<file path="src/rtl/uart_xmtr_arbiter_if.sv">
// Bus between the byte producers, the round-robin arbiter and UART_XMTR.
// The master side is the arbiter. The slave side is the environment: producers
// plus the transmitter.
interface uart_xmtr_arbiter_if #(
    parameter int word_size = 8,
    parameter int N_REQ     = 4
);
    localparam int IDW = $clog2(N_REQ);

    logic                       Tx_enable;
    logic [N_REQ-1:0]           Req;
    logic [N_REQ*word_size-1:0] Req_data;
    logic [N_REQ-1:0]           Ack;
    logic [word_size-1:0]       Data_bus;
    logic                       Load_XMT_datareg;
    logic                       Byte_ready;
    logic                       T_byte;
    logic                       Busy;
    logic [IDW-1:0]             Grant_id;

    modport master (
        input  Tx_enable, Req, Req_data,
        output Ack, Data_bus, Load_XMT_datareg, Byte_ready, T_byte, Busy, Grant_id
    );

    modport slave (
        output Tx_enable, Req, Req_data,
        input  Ack, Data_bus, Load_XMT_datareg, Byte_ready, T_byte, Busy, Grant_id
    );
endinterface

</file>
<file path="src/rtl/uart_xmtr_arbiter.sv">
// Round-robin scheduler sharing one UART_XMTR between N_REQ byte producers.
// It grants one requester and captures its byte. It then sequences
// Load_XMT_datareg -> Byte_ready -> T_byte, waits out the serial frame plus an
// optional idle gap, and only then considers the next grant.
module uart_xmtr_arbiter #(
    parameter int word_size  = 8,
    parameter int N_REQ      = 4,
    parameter int BIT_CYCLES = 1,
    parameter int GAP_CYCLES = 1
) (
    input  logic                   Clock,
    input  logic                   rst_b,
    uart_xmtr_arbiter_if.master    bus
);
    localparam int TX_CYCLES = (word_size + 2) * BIT_CYCLES;
    localparam int IDW       = $clog2(N_REQ);
    localparam int CNT_MAX   = (TX_CYCLES > GAP_CYCLES) ? TX_CYCLES : GAP_CYCLES;
    localparam int CW        = $clog2(CNT_MAX + 1);
    localparam int GAP_LOAD  = (GAP_CYCLES > 0) ? GAP_CYCLES - 1 : 0;

    typedef enum logic [2:0] {IDLE, LOAD, READY, START, WAIT, GAP} state_t;

    state_t               state, state_nx;
    logic [CW-1:0]        cnt;
    logic [IDW-1:0]       last;
    logic [IDW-1:0]       gid_q;
    logic [word_size-1:0] hold;
    logic [N_REQ-1:0]     ack_q, ack_d;
    logic                 load_q, load_d;
    logic                 rdy_q, rdy_d;
    logic                 tbyte_q, tbyte_d;
    logic                 busy_q, busy_d;

    logic                 grant_hit;
    logic                 grant;
    logic [IDW-1:0]       winner;
    logic [IDW-1:0]       cand_idx;
    int                   cand;

    // Round-robin search starting just after the last winner, wrapping around
    always_comb begin
        grant_hit = 1'b0;
        winner    = '0;
        cand      = 0;
        cand_idx  = '0;
        for (int k = 1; k <= N_REQ; k++) begin
            cand = int'(last) + k;
            if (cand >= N_REQ) cand = cand - N_REQ;
            cand_idx = IDW'(cand);
            if (!grant_hit && bus.Req[cand_idx]) begin
                grant_hit = 1'b1;
                winner    = cand_idx;
            end
        end
    end

    assign grant = (state == IDLE) && bus.Tx_enable && grant_hit;

    // State register; reset aborts any frame in progress immediately
    always_ff @(posedge Clock or negedge rst_b) begin
        if (!rst_b) state <= IDLE;
        else        state <= state_nx;
    end

    // Next-state: fixed three-step handshake, then frame and gap timeouts
    always_comb begin
        state_nx = state;
        case (state)
            IDLE:    if (grant) state_nx = LOAD;
            LOAD:    state_nx = READY;
            READY:   state_nx = START;
            START:   state_nx = WAIT;
            WAIT:    if (cnt == '0) state_nx = (GAP_CYCLES > 0) ? GAP : IDLE;
            GAP:     if (cnt == '0) state_nx = IDLE;
            default: state_nx = IDLE;
        endcase
    end

    // Output decode, one cycle ahead so that every output leaves a flop
    always_comb begin
        ack_d = '0;
        if (grant) ack_d[winner] = 1'b1;
        load_d  = (state == LOAD);
        rdy_d   = (state == READY);
        tbyte_d = (state == START);
        busy_d  = (state_nx != IDLE);
    end

    // Frame/gap down-counter: loaded on entry to WAIT and GAP, exit at zero
    always_ff @(posedge Clock or negedge rst_b) begin
        if (!rst_b) begin
            cnt <= '0;
        end else begin
            case (state)
                START:   cnt <= CW'(TX_CYCLES - 1);
                WAIT:    cnt <= (cnt == '0) ? CW'(GAP_LOAD) : cnt - 1'b1;
                GAP:     if (cnt != '0) cnt <= cnt - 1'b1;
                default: cnt <= cnt;
            endcase
        end
    end

    // Output flops plus grant bookkeeping; byte is captured only at the grant edge
    always_ff @(posedge Clock or negedge rst_b) begin
        if (!rst_b) begin
            ack_q   <= '0;
            load_q  <= 1'b0;
            rdy_q   <= 1'b0;
            tbyte_q <= 1'b0;
            busy_q  <= 1'b0;
            hold    <= '0;
            gid_q   <= '0;
            last    <= IDW'(N_REQ - 1);
        end else begin
            ack_q   <= ack_d;
            load_q  <= load_d;
            rdy_q   <= rdy_d;
            tbyte_q <= tbyte_d;
            busy_q  <= busy_d;
            if (grant) begin
                hold  <= bus.Req_data[int'(winner)*word_size +: word_size];
                gid_q <= winner;
                last  <= winner;
            end
        end
    end

    assign bus.Ack              = ack_q;
    assign bus.Data_bus         = hold;
    assign bus.Load_XMT_datareg = load_q;
    assign bus.Byte_ready       = rdy_q;
    assign bus.T_byte           = tbyte_q;
    assign bus.Busy             = busy_q;
    assign bus.Grant_id         = gid_q;
endmodule
</file>
<file path="src/flat_wrapper.sv">
// flat-port wrapper written by rule: the top's interface ports become plain ports
module uart_xmtr_arbiter_flat 
#(
    parameter int word_size  = 8,
    parameter int N_REQ      = 4,
    parameter int BIT_CYCLES = 1,
    parameter int GAP_CYCLES = 1
)
  (Clock, rst_b, bus_Tx_enable, bus_Req, bus_Req_data, bus_Ack, bus_Data_bus, bus_Load_XMT_datareg, bus_Byte_ready, bus_T_byte, bus_Busy, bus_Grant_id);
  uart_xmtr_arbiter_if #(.word_size(word_size), .N_REQ(N_REQ)) bus_i ();
  input  logic Clock;
  input  logic rst_b;
  input wire logic [$bits(bus_i.Tx_enable)-1:0] bus_Tx_enable;
  input wire logic [$bits(bus_i.Req)-1:0] bus_Req;
  input wire logic [$bits(bus_i.Req_data)-1:0] bus_Req_data;
  output wire logic [$bits(bus_i.Ack)-1:0] bus_Ack;
  output wire logic [$bits(bus_i.Data_bus)-1:0] bus_Data_bus;
  output wire logic [$bits(bus_i.Load_XMT_datareg)-1:0] bus_Load_XMT_datareg;
  output wire logic [$bits(bus_i.Byte_ready)-1:0] bus_Byte_ready;
  output wire logic [$bits(bus_i.T_byte)-1:0] bus_T_byte;
  output wire logic [$bits(bus_i.Busy)-1:0] bus_Busy;
  output wire logic [$bits(bus_i.Grant_id)-1:0] bus_Grant_id;
  assign bus_i.Tx_enable = bus_Tx_enable;
  assign bus_i.Req = bus_Req;
  assign bus_i.Req_data = bus_Req_data;
  assign bus_Ack = bus_i.Ack;
  assign bus_Data_bus = bus_i.Data_bus;
  assign bus_Load_XMT_datareg = bus_i.Load_XMT_datareg;
  assign bus_Byte_ready = bus_i.Byte_ready;
  assign bus_T_byte = bus_i.T_byte;
  assign bus_Busy = bus_i.Busy;
  assign bus_Grant_id = bus_i.Grant_id;
  uart_xmtr_arbiter #(.word_size(word_size), .N_REQ(N_REQ), .BIT_CYCLES(BIT_CYCLES), .GAP_CYCLES(GAP_CYCLES)) u_core (.Clock(Clock), .rst_b(rst_b), .bus(bus_i));
endmodule
</file>
<file path="config.mk">
export PLATFORM = asap7
export DESIGN_NAME = uart_xmtr_arbiter_flat
export DESIGN_NICKNAME = d
export VERILOG_FILES = /design/src/rtl/uart_xmtr_arbiter_if.sv /design/src/rtl/uart_xmtr_arbiter.sv /design/src/flat_wrapper.sv
export SDC_FILE = /design/constraint.sdc
export NUM_CORES = 1
export LEC_CHECK = 0
export ABC_AREA = 1
export ABC_CLOCK_PERIOD_IN_PS = 470
export BUFFER_PORTS_ARGS = -buffer_cell BUFx2_ASAP7_75t_R
export CAP_MARGIN = 20
export CORE_MARGIN = 2.5
export CORE_UTILIZATION = 55
export CORNER = TC
export DETAILED_ROUTE_END_ITERATION = 12
export PLACE_DENSITY = 0.86
export SLEW_MARGIN = 5
export SYNTH_ARGS = -nofsm -noshare
export SYNTH_HDL_FRONTEND = slang
export SYNTH_SLANG_ARGS = --single-unit
export TNS_END_PERCENT = 30
</file>
<file path="constraint.sdc">
# times in ps, capacitances in fF
create_clock -name Clock -period 470 [get_ports Clock]
set_clock_uncertainty 15 [all_clocks]
set_input_delay 47 -clock Clock [delete_from_list [all_inputs] [get_ports Clock]]
set_output_delay 47 -clock Clock [all_outputs]
set_load 5 [all_outputs]
</file>
# Yosys cells after proc, flatten, opt, wreduce, memory -nomap -nowiden
# Index checks and enable logic that the tools add are counted.
totals:
  in_bits: 39
  regBits: 27
  word_cells: 81
  output_inout_bits: 18
op_classes:
  shifts: 1
  n_mux: 30
  order_cmp: 10
  eq_ne: 6
  n_addsub: 9
  reduce_logical: 15
ops:
  columns: ["operator", "n"]
  rows:
  - ["32-bit by 6-bit variable part select with 8-bit output", 1]
  - ["3-bit case mux with 6 select lines", 1]
  - ["2-bit two-way mux", 8]
  - ["2-bit by 3-bit < comparator with 1-bit output, second input constant", 5]
  - ["4-bit two-way mux", 3]
  - ["4-bit case mux with 3 select lines", 1]
  - ["3-bit greater-or-equal comparator, second input constant", 3]
  - ["1-bit two-way mux", 9]
  - ["3-bit two-way mux", 3]
  - ["1-bit binary-select mux with 2-bit select", 4]
  - ["2-bit by 1-bit subtractor with 2-bit output, second input constant", 4]
  - ["2-bit by 2-bit adder with 3-bit output, second input constant", 2]
  - ["3-bit by 2-bit equality test with 1-bit output, second input constant", 2]
  - ["3-bit equality test, second input constant", 2]
  - ["1-bit logical AND", 6]
  - ["3-bit nonzero test", 2]
  - ["2-bit by 3-bit adder with 4-bit output, second input constant", 1]
  - ["4-bit by 3-bit greater-or-equal comparator with 1-bit output, second input constant", 1]
  - ["4-bit logical NOT", 1]
  - ["4-bit nonzero test", 1]
  - ["4-bit by 1-bit subtractor with 4-bit output, second input constant", 1]
  - ["2-bit by 1-bit adder with 3-bit output, second input constant", 1]
  - ["3-bit by 1-bit equality test with 1-bit output, second input constant", 1]
  - ["1-bit logical NOT", 3]
  - ["5 further kinds", 5]

# Logic depth before layout (Yosys ltp)
# Gate-level depths: netlist of the first run.
logic_depth:
  ltp_word: 20
  ltp_mapped: 12

# Worst setup path after synthesis of the first run
# OpenSTA, ideal clock, no wires.
synth_timing:
  path_type: "reg2reg"
  start: "reg u_core.last[0]"
  end: "reg u_core.hold[3] (netlist: u_core.bus.Data_bus[3])"
  setup_ps: 24.8
  path_stages_with_launch: 12
  setup_slack_ps: 114.1
  arrival_time_ps: 316.1
  required_time_ps: 430.2
  path_cell_list: "DFFASRHQNx1 > BUFx12f > NAND2x1 > NAND2x1 > NOR2x1 > NOR2x1 > NAND3x2 > BUFx2 > AOI21x1 > NOR2x1 > AOI21x1 > AOI21x1"
synth_via:
  elab_chain_cells: 16
synth_rtl:
  columns: ["item", "line", "text"]
  rows:
  - ["start: declaration", "uart_xmtr_arbiter.sv:25", "logic [IDW-1:0] last;"]
  - ["start signal: assignment", "uart_xmtr_arbiter.sv:113", "last <= IDW'(N_REQ - 1);"]
  - ["start signal: assignment", "uart_xmtr_arbiter.sv:123", "last <= winner;"]
  - ["2-bit by 1-bit adder with 3-bit output", "uart_xmtr_arbiter.sv:47", "cand = int'(last) + k;"]
  - ["3-bit greater-or-equal comparator / 2-bit by 1-bit subtractor with 2-bit output (equally long branches)", "uart_xmtr_arbiter.sv:48", "if (cand >= N_REQ) cand = cand - N_REQ;"]
  - ["2-bit two-way mux", "uart_xmtr_arbiter.sv:48", null]
  - ["1-bit binary-select mux with 2-bit select", "uart_xmtr_arbiter.sv:50", "if (!grant_hit && bus.Req[cand_idx]) begin"]
  - ["1-bit two-way mux (implied by the code)", "uart_xmtr_arbiter.sv:50", null]
  - ["1-bit two-way mux", "uart_xmtr_arbiter.sv:50", null]
  - ["1-bit logical NOT", "uart_xmtr_arbiter.sv:50", null]
  - ["1-bit logical AND", "uart_xmtr_arbiter.sv:50", null]
  - ["1-bit two-way mux", "uart_xmtr_arbiter.sv:50", null]
  - ["1-bit logical NOT", "uart_xmtr_arbiter.sv:50", null]
  - ["1-bit logical AND", "uart_xmtr_arbiter.sv:50", null]
  - ["1-bit two-way mux", "uart_xmtr_arbiter.sv:50", null]
  - ["1-bit logical NOT", "uart_xmtr_arbiter.sv:50", null]
  - ["1-bit logical AND", "uart_xmtr_arbiter.sv:50", null]
  - ["2-bit two-way mux / 1-bit two-way mux (equally long branches)", "uart_xmtr_arbiter.sv:50", null]
  - ["32-bit by 6-bit variable part select with 8-bit output / 1-bit logical AND (equally long branches)", "uart_xmtr_arbiter.sv:121, uart_xmtr_arbiter.sv:57", null]
  - ["end signal: assignment", "uart_xmtr_arbiter.sv:121", "hold <= bus.Req_data[int'(winner)*word_size +: word_size];"]
  - ["end: declaration", "uart_xmtr_arbiter.sv:27", "logic [word_size-1:0] hold;"]
# Parallel ways exist; a longest one is shown, timed or not. The select of a mux whose other input is x is not followed.
# A chain may end at the register's enable or synchronous reset.

# Final worst setup path of the first run
layout_timing:
  start: "reg u_core.last[0]"
  end: "reg u_core.hold[0] (netlist: u_core.bus.Data_bus[0])"
# Same word-level chain as after synthesis.

==> impl_metrics.tcl, run 1 <==
set metrics [dict create \
    synth_top_cell_area_share_pct 34.6 \
    final_cell_count_no_fill 364 \
    initial_core_util_pct 57.7 \
    drtIter0Drc 54 \
    drc_errors 0 \
    status "complete, no violations" \
    area_growth_pct 21.3 \
    postSynthAreaPerCell_sq_um 0.128 \
    regToRegStartpoint "u_core.last[0]$_DFFE_PN1P_" \
    power_leakage_nw 22.7 \
    ys_seq_elements 27 \
    syn-cell-area_sq_um 29.5 \
    final_hold_viol_count 0 \
    drive_above_1_share_pct 30.4 \
    dp_cells 359 \
    setup_violations 0 \
    ir_drop_mv 4.23 \
    drtAntennaViolNets 0 \
    antenna_cells 0 \
    die_h_microns 12.3 \
    tightest_slew_ps 114 \
    wl_m4_microns 121 \
    rows 26 \
    die_area_sq_um 152 \
    ys_seq_area_share_pct 34.6 \
    grt_usage_pct 4.92 \
    clock_latency_ps 51 \
    layout.nets 352 \
    vias 2157 \
    wl_per_cell_microns 1.67 \
    ys.flop_type "DFFASRHQNx1" \
    holdWs_ps 5.45 \
    fillCellCount 263 \
    power_density_nw_per_um2 17200 \
    io_pins 57 \
    grt_pass1_vias 2046 \
    h-tree-depth 1 \
    cts_buffer_depth 2 \
    slew_violations 0 \
    cp-end-kind "flip-flop" \
    grt_pass1_wl_microns 984 \
    grt.overflow.total 0 \
    clkTransAtPathRegs_ps 43 \
    synth_cell_types 30 \
    via_per_inst 5.93 \
    relSlewSlack_pct 64.4 \
    crit_arrival_ps 428 \
    root_buffer "BUFx2" \
    design.core.area_sq_um 51.2 \
    worstSetupStartpoint "u_core.last[0]$_DFFE_PN1P_" \
    gp_routability_congestion 0.520 \
    min_period_ps 406 \
    cap_violations 0 \
    fin_tns_setup_ps 0 \
    cts_made_buffers 3 \
    ys_async_sr_fraction_pct 100 \
    place_hpwl_microns 522 \
    hp-class "in2async" \
    fp.dieW_microns 12.3 \
    yosysTopAreaCell "DFFASRHQNx1" \
    worst-endpoint-required_ps 492 \
    syn_inst 231 \
    cts_sinks 27 \
    yosys-top-cells-area "DFFASRHQNx1 35%, AOI21x1 11%, NOR2x1 8.0%" \
    routed_wl_microns 608 \
    wl_m3_microns 258 \
    place_area_sq_um 35.5 \
    ys_warn_count 1 \
    port_buffers 56 \
    rsz0062_at_grt "false" \
    grt_max_degree 28 \
    final.period_utilization_pct 86.4 \
    drt_pass1_iterations 4 \
    fin_area_sq_um 35.8 \
    critPathMaxFanout 18 \
    max_freq_ghz 2.46 \
    path_class "reg2reg" \
    fin_util_pct 70.0 \
    crit_path_start_kind "flip-flop" \
    drt-m2-wl_microns 206 \
    rr_worst_depth 11 \
    cts_tree "done" \
]
cell usage after synthesis (6+ instances only):
library cell	count
OR3x1	9
INVx1	35
NAND2x2	6
AO21x1	9
OA21x2	7
AND3x1	12
OAI21x1	13
AND2x2	7
AOI21x1	28
DFFASRHQNx1	27
NAND2x1	21
NOR2x1	27
worst max-delay path, cell delays in order, from the launching register on:
cell         delay [ps]
DFFASRHQNx1          62
BUFx3                43
INVx3                24
NAND2x1              21
AOI21x1              16
NOR2x2               27
NAND2x2              18
OR3x1                36
NAND2x2              52
AND2x2               45
AOI21x1              15
NAND2x1              12
layout by cell type (no fill, tap or decap), drive strengths merged, types with 2 or more instances in the layout:
master	instances
OA21	7
NOR2	30
NOR3	3
AOI21	28
AND3	12
AO21	9
OR2	2
DFFASRHQN	27
INV	37
BUF	64
NAND3	4
TIEHI	27
NAND2	27
OAI21	13
OR3	9
AND2	8
metal layers:
| layer | up-vias | part of all wire (%) | track usage [%] |
|---|---|---|---|
| M3 | 141 | 42 | 8.61 |
| M7 | - | 0 | 0 |
| M4 | 22 | 20 | 4.58 |
| M6 | 0 | 0 | 0 |
| M5 | 0 | 3.5 | 1.34 |
| M2 | 1121 | 34 | 9.86 |
| M1 | 873 | - | - |
final timing paths:
path | endpoint | slack, ps
setup / recovery | u_core.bus.Data_bus[0]$_DFFE_PN0P_ | 64
hold / removal | u_core.cnt[0]$_DFFE_PN0P_ | 5
min in group Clock | u_core.bus.Data_bus[4]$_DFFE_PN0P_ | 10
setup reg to reg | u_core.bus.Data_bus[0]$_DFFE_PN0P_ | 64
max in group asynchronous | u_core.last[1]$_DFFE_PN1P_ | 373
hold reg to reg | u_core.bus.Grant_id[1]$_DFFE_PN0P_ | 52
logic make-up after synthesis:
| group | share of synthesized area [%] |
|---|---|
| other | 0.148 |
| xor gates and xnor gates | 0.543 |
| buffers and inverters | 9.28 |
| DFF | 34.6 |
| AOI/OAI and AO/OA | 22.8 |
| and+or+nand+nor | 32.6 |
sequential cells by signal, indices dropped and copies added (netlist names):
name,count
u_core.bus.Byte_ready,1
u_core.bus.Busy,1
u_core.bus.Load_XMT_datareg,1
u_core.bus.Grant_id,2
u_core.cnt,4
u_core.bus.T_byte,1
u_core.bus.Data_bus,8
u_core.state,3
u_core.last,2
u_core.bus.Ack,4
final cells by class:
type                       count  area [sq um]  share of cell area, %
tie                           27          1.18                   3.30
timing repair buffer          60          4.42                   12.3
tap                           52          1.52                   4.23
clock buffer                   4         0.292                  0.814
inverter                      37          1.66                   4.64
sequential                    27          10.2                   28.6
multi-input combinational    157          16.5                   46.1
report_power, final:
group | internal, W | switching, W | total (W)
combinational | 0.000160 | 0.000304 | 0.000464
clock | 0.00000872 | 0.0000187 | 0.0000275
sequential | 0.000108 | 0.0000158 | 0.000124
timing repair:
item                                   CTS  global route
endpoints found under the hold margin   25             0
setup endpoints to repair                0             0
resized for setup                        0             0
hold buffers                             1             0
setup buffers                            0             0
metrics by stage:
step                power [W]  setup slack, ps
finish               0.000615             63.7
global route         0.000642             47.3
CTS                  0.000619             65.2
detailed placement   0.000593             68.9
global placement     0.000589             74.0
floorplan            0.000551              114
No activity file was read; power rests on OpenSTA's default activity.
==> run 2, diff against run 1 <==
--- a/config.mk
+++ b/config.mk
@@ -14,6 +14,7 @@
 export CORNER = TC
 export DETAILED_ROUTE_END_ITERATION = 12
 export PLACE_DENSITY = 0.86
+export REMOVE_ABC_BUFFERS = 1
 export SLEW_MARGIN = 5
 export SYNTH_ARGS = -nofsm -noshare
 export SYNTH_HDL_FRONTEND = slang
==> run 2 against run 1 <==
  * Core utilization grew 0.37 points
  * Cell area grew 0.53%
  * Register-to-register slack lost 8 ps
  * First-iteration DRC count grew 43%
  * Non-clock buffer count grew 2
  * Flip-flop and latch count is the same
  * Combinational power is essentially flat
  * Die area is the same
  * Fmax shrank 1.9%
  * Routed wire length grew 1.6%
  * Via count grew 0.19%
  * Largest power group unchanged
==> impl_metrics.tcl, run 2 (same netlist as run 1, synthesis figures left out) <==
set metrics [dict create \
    gp_routability_congestion 0.515 \
    path_class "reg2reg" \
    place_hpwl_microns 526 \
    critPathMaxFanout 13 \
    initial_core_util_pct 57.7 \
    fin_area_sq_um 36.0 \
    final_cell_count_no_fill 366 \
    grt.overflow.total 0 \
    clkTransAtPathRegs_ps 49 \
    cts_tree "done" \
    final_hold_viol_count 0 \
    io_pins 57 \
    worst-endpoint-required_ps 492 \
    fillCellCount 262 \
    status "complete, no violations" \
    swShare_pct 54.9 \
    fin_tns_setup_ps 0 \
    max_freq_ghz 2.41 \
    place_ws_ps 62.4 \
    clkPwrFrac_pct 4.8 \
    crit_path_start_kind "flip-flop" \
    tightest_slew_ps 118 \
    setup_ws_ps 55.9 \
    min_period_ps 414 \
    largest_register_ffs 8 \
    grt_pass1_wl_microns 995 \
    routed_wl_microns 618 \
    cp-end-kind "flip-flop" \
    grt_pass1_vias 2057 \
    cts_resized 0 \
    via_per_inst 5.90 \
    power_density_nw_per_um2 17200 \
    drtIter0Drc 77 \
    relSlewSlack_pct 63.2 \
    cts_sinks 27 \
    area_growth_pct 21.9 \
    die_area_sq_um 152 \
    final_common_cell "BUFx2" \
    combPwrFrac_pct 74.8 \
    port_buffers 56 \
    totalPowerFinal_w 0.000621 \
    drive_above_1_share_pct 30.9 \
    p_int_w 0.000280 \
    cts_buffer_depth 2 \
    multi_input_area_sq_um 16.5 \
    ir_drop_mv 4.76 \
    setup_violations 0 \
    slew_violations 0 \
    rsz0062_at_grt "false" \
    cts_made_buffers 3 \
    root_buffer "BUFx2" \
    fp.dieW_microns 12.3 \
    die_h_microns 12.3 \
    drtAntennaViolNets 0 \
    h-tree-depth 1 \
    vias 2161 \
    mostFrequentLayoutCells "60 x BUFx2, 35 x INVx1, 28 x AOI21x1" \
    crit_arrival_ps 436 \
    final.period_utilization_pct 88.1 \
    clock_latency_ps 53 \
    grt_usage_pct 4.99 \
    hp-class "in2async" \
    place_area_sq_um 35.6 \
    seq_area_sq_um 10.2 \
    wl_per_cell_microns 1.69 \
    design.core.area_sq_um 51.2 \
    power_leakage_nw 23.0 \
    switchingPower_w 0.000341 \
    layout.nets 354 \
    cap_violations 0 \
    cts_setup_buffers 0 \
    antenna_cells 0 \
    grt_max_degree 28 \
    dp_cells 361 \
    rows 26 \
    drt_pass1_iterations 2 \
    share_seq_of_total_power_pct 20.5 \
    drc_errors 0 \
]
## run 2: changes by cell type in the layout (fill, tap and decap cells not counted), sizes merged
cell / previous run / this run
BUF: 64 / 65
INV: 37 / 38
## run 2: repair_timing
item,CTS,global route
hold endpoints to repair,25,0
endpoints found under the setup margin,0,0
hold buffers,1,0
## run 2: path summary, 6_finish.rpt
path	depth (start not counted)	endpoint	slack, ps	from
setup / recovery	12	u_core.bus.Data_bus[5]$_DFFE_PN0P_	56	u_core.last[0]$_DFFE_PN1P_
max in group asynchronous	2	u_core.last[0]$_DFFE_PN1P_	375	rst_b
hold reg to reg	3	u_core.bus.Data_bus[3]$_DFFE_PN0P_	52	u_core.bus.Data_bus[3]$_DFFE_PN0P_
hold / removal	2	u_core.bus.Busy$_DFF_PN0_	4	rst_b
min in group Clock	4	u_core.bus.Data_bus[5]$_DFFE_PN0P_	6	bus_Req_data[21]
setup reg to reg	12	u_core.bus.Data_bus[5]$_DFFE_PN0P_	56	u_core.last[0]$_DFFE_PN1P_
## run 2: area by class of cell
class / count / share of cell area [%]
multi-input cells: 157 / 45.9
flip-flops and latches: 27 / 28.4
repair buffers: 62 / 12.8
inverters: 37 / 4.62
well taps: 52 / 4.21
tie cells: 27 / 3.28
clock buffers: 3 / 0.607
clock inverters: 1 / 0.243
## run 2: worst max-delay path, cell delays in order, from the launching register on
cell,delay (ps)
DFFASRHQNx1,99
BUFx3,47
NAND2x1,25
AND2x2,26
NAND2x1,17
NAND2x1,22
OAI21x1,14
NOR2x1,18
NAND2x2,29
BUFx3,38
NOR2x1,16
AOI21x1,12
AOI21x1,13
## run 2: routing by layer
metal	part of all wire, %	routed length (microns)	track usage, %
M2	35	216	10.1
M3	43	263	8.76
M4	17	108	4.03
M5	4.9	30	1.77
M6	0	0	0
M7	0	0	0
## run 2: stage by stage
stage,utilization (%),hold slack [ps]
2_1_floorplan,-,5.33
3_3_place_gp,69.6,54.1
3_5_place_dp,69.6,55.1
4_1_cts,70.4,5.43
5_1_grt,70.4,3.86
6_report,70.4,3.90
## run 2: power by group through the flow
stage | clock (W) | combinational (W) | sequential, W
global placement | 0 | 0.000462 | 0.000129
global route | 0.0000316 | 0.000487 | 0.000129
finish | 0.0000296 | 0.000464 | 0.000127
detailed placement | 0 | 0.000466 | 0.000130
CTS | 0.0000295 | 0.000467 | 0.000127
floorplan | 0 | 0.000388 | 0.000132
==> run 3, diff against run 2 <==
--- a/config.mk
+++ b/config.mk
@@ -6,10 +6,10 @@
 export NUM_CORES = 1
 export LEC_CHECK = 0
 export ABC_AREA = 1
-export ABC_CLOCK_PERIOD_IN_PS = 470
+export ABC_CLOCK_PERIOD_IN_PS = 401
 export BUFFER_PORTS_ARGS = -buffer_cell BUFx2_ASAP7_75t_R
 export CAP_MARGIN = 20
-export CORE_MARGIN = 2.5
+export CORE_MARGIN = 1
 export CORE_UTILIZATION = 55
 export CORNER = TC
 export DETAILED_ROUTE_END_ITERATION = 12
==> constraint.sdc (replaced) <==
# times in ps, capacitances in fF
create_clock -name Clock -period 401 [get_ports Clock]
set_clock_uncertainty 15 [all_clocks]
set_input_delay 40.1 -clock Clock [delete_from_list [all_inputs] [get_ports Clock]]
set_output_delay 40.1 -clock Clock [all_outputs]
set_load 5 [all_outputs]
==> run 3 against run 2 <==
  * The run now ends with hold timing unresolved
  * Register-to-register slack worse by 38 ps
  * Cell area up 3.6%
  * Die area down 43%
  * Flip-flop and latch count unchanged
  * Sequential power up 14%
  * Non-clock buffer count up 14
  * Sequential share of layout area down 0.98 points
  * Critical path depth unchanged
  * First-iteration DRC count down 57%
  * Critical path type unchanged
==> impl_metrics.tcl, run 3 (same netlist as run 1, synthesis figures left out) <==
set metrics [dict create \
    holdWs_ps -0.0320 \
    grt_pass1_vias 2185 \
    crit_path_start_kind "flip-flop" \
    power_density_nw_per_um2 20500 \
    routed_wl_microns 580 \
    cts_made_buffers 3 \
    port_buffers 56 \
    final_cell_count_no_fill 380 \
    grt_use_m3_pct 16.8 \
    mostFrequentLayoutCells "68 x BUFx2, 35 x INVx1, 28 x AOI21x1" \
    initial_core_util_pct 57.7 \
    multi_input_area_sq_um 16.5 \
    grt_max_degree 28 \
    ir_drop_mv 5.77 \
    grt_usage_pct 8.43 \
    cp_slowest_cell "DFFASRHQNx1" \
    dp_cells 361 \
    io_pins 57 \
    rows 26 \
    fp.dieW_microns 9.33 \
    min_period_ps 383 \
    drtAntennaViolNets 0 \
    cp_cell_sequence "BUFx6f, INVx3, NAND2x1, AOI21x1, NOR2x2, INVx1, NOR2x1, NOR2x2, OA21x2, OAI21x1, BUFx2, AOI21x1" \
    area_growth_pct 26.3 \
    drtIter0Drc 33 \
    final.period_utilization_pct 95.5 \
    place_hpwl_microns 453 \
    rr_worst_depth 12 \
    hold_depth 4 \
    design.core.area_sq_um 51.2 \
    via_per_inst 6.07 \
    status "finished with violations" \
    grt_pass1_wl_microns 974 \
    crit_arrival_ps 405 \
    final_common_cell "BUFx2" \
    top_usage_layer "M2" \
    largest_register_ffs 8 \
    root_buffer "BUFx2" \
    cp-end-kind "flip-flop" \
    worst-path-buf-inv 4 \
    seq_area_sq_um 10.2 \
    hp-class "in2reg" \
    h-tree-depth 1 \
    drc_errors 0 \
    clock_latency_ps 53 \
    violations "hold timing" \
    die_area_sq_um 87.0 \
    tightest_slew_ps 125 \
    r2r-end "u_core.bus.Data_bus[1]$_DFFE_PN0P_" \
    critPathTopFamily "simple AND/OR/NAND/NOR gates" \
    gr-usage-m2_pct 18.4 \
    cts_resized 0 \
    critPathMaxFanout 16 \
    cts_tree "done" \
    cts_buffer_depth 2 \
    wl_per_cell_microns 1.53 \
    die_h_microns 9.33 \
    max_freq_ghz 2.61 \
    fin_tns_setup_ps 0 \
    power_leakage_nw 24.7 \
    min_from "bus_Req_data[23]" \
    relSlewSlack_pct 60.9 \
    drt_pass1_iterations 2 \
    final_hold_viol_count 1 \
    r2r_slack_ps 18 \
    min_to "u_core.bus.Data_bus[7]$_DFFE_PN0P_" \
    path_class "reg2reg" \
    cts_sinks 27 \
    drive_above_1_share_pct 33.8 \
    gr-usage-m4_pct 3.70 \
    vias 2308 \
    crit_path_max_incr_delay_ps 69 \
    layout.nets 368 \
    slew_violations 0 \
    clkTransAtPathRegs_ps 51 \
    worst-endpoint-required_ps 423 \
    antenna_cells 0 \
    rsz0062_at_grt "false" \
    fillCellCount 266 \
    gp_routability_congestion 0.526 \
    regToRegStartpoint "u_core.last[0]$_DFFE_PN1P_" \
    setup_violations 0 \
    path_depth 12 \
    grt.overflow.total 0 \
    cap_violations 0 \
]
[run 3: cell types whose count changed in the layout (fill, tap and decap cells not counted), sizes merged]
cell  previous run  this run
BUF             65        79
[run 3: repair_timing]
action / 4_1_cts / 5_1_grt
endpoints found under the hold margin: 31 / 1
endpoints found under the setup margin: 0 / 1
hold buffers: 8 / 1
setup buffers: 0 / 6
[run 3: worst max path at each step]
stage | from | endpoint | slack [ps]
final | u_core.last[0]$_DFFE_PN1P_ | u_core.bus.Data_bus[1]$_DFFE_PN0P_ | 18
after global routing | u_core.last[0]$_DFFE_PN1P_ | u_core.bus.Data_bus[1]$_DFFE_PN0P_ | 3
after CTS | u_core.last[0]$_DFFE_PN1P_ | u_core.bus.Data_bus[1]$_DFFE_PN0P_ | 12
after detailed placement | u_core.last[0]$_DFFE_PN1P_ | u_core.bus.Ack[3]$_DFF_PN0_ | 27
after global placement | u_core.last[0]$_DFFE_PN1P_ | u_core.bus.Ack[3]$_DFF_PN0_ | 38
after floorplan | u_core.last[0]$_DFFE_PN1P_ | u_core.bus.Busy$_DFF_PN0_ | -49
[run 3: layer usage]
metal	wire length [microns]	part of all wire (%)
M2	202	35
M3	279	48
M4	77	13
M5	19	3.3
M6	0	0
M7	0	0
[run 3: worst min-delay path, delay by kind of cell]
family | cells | cell delay (ps)
AOI/OAI and AO/OA | 3 | 37
buffers and inverters | 1 | 15
[run 3: layout make-up]
| class | count | area share (%) |
|---|---|---|
| tie cells | 27 | 3.17 |
| well taps | 52 | 4.07 |
| clock inverters | 1 | 0.235 |
| clock buffers | 3 | 0.586 |
| flip-flops and latches | 27 | 27.4 |
| multi-input cells | 157 | 44.3 |
| inverters | 37 | 4.46 |
| repair buffers | 76 | 15.8 |
[run 3: report_power, final]
group	internal [W]	switching (W)	leakage (nW)
clock network	0.00000910	0.0000256	0.307
logic	0.000219	0.000368	19.8
registers	0.000126	0.0000189	4.53
[run 3: per-stage QoR]
stage	utilization [%]	setup slack, ps	hold WS, ps	power (W)	instance area [sq um]
after global placement	69.9	37.9	48.8	0.000698	35.8
final	72.9	18.1	-0.0320	0.000766	37.3
after floorplan	-	-49.3	-1.57	0.000610	29.6
after detailed placement	69.9	26.8	49.4	0.000705	35.8
after global routing	72.9	2.81	0.0181	0.000797	37.3
after CTS	71.6	11.8	0.320	0.000743	36.6
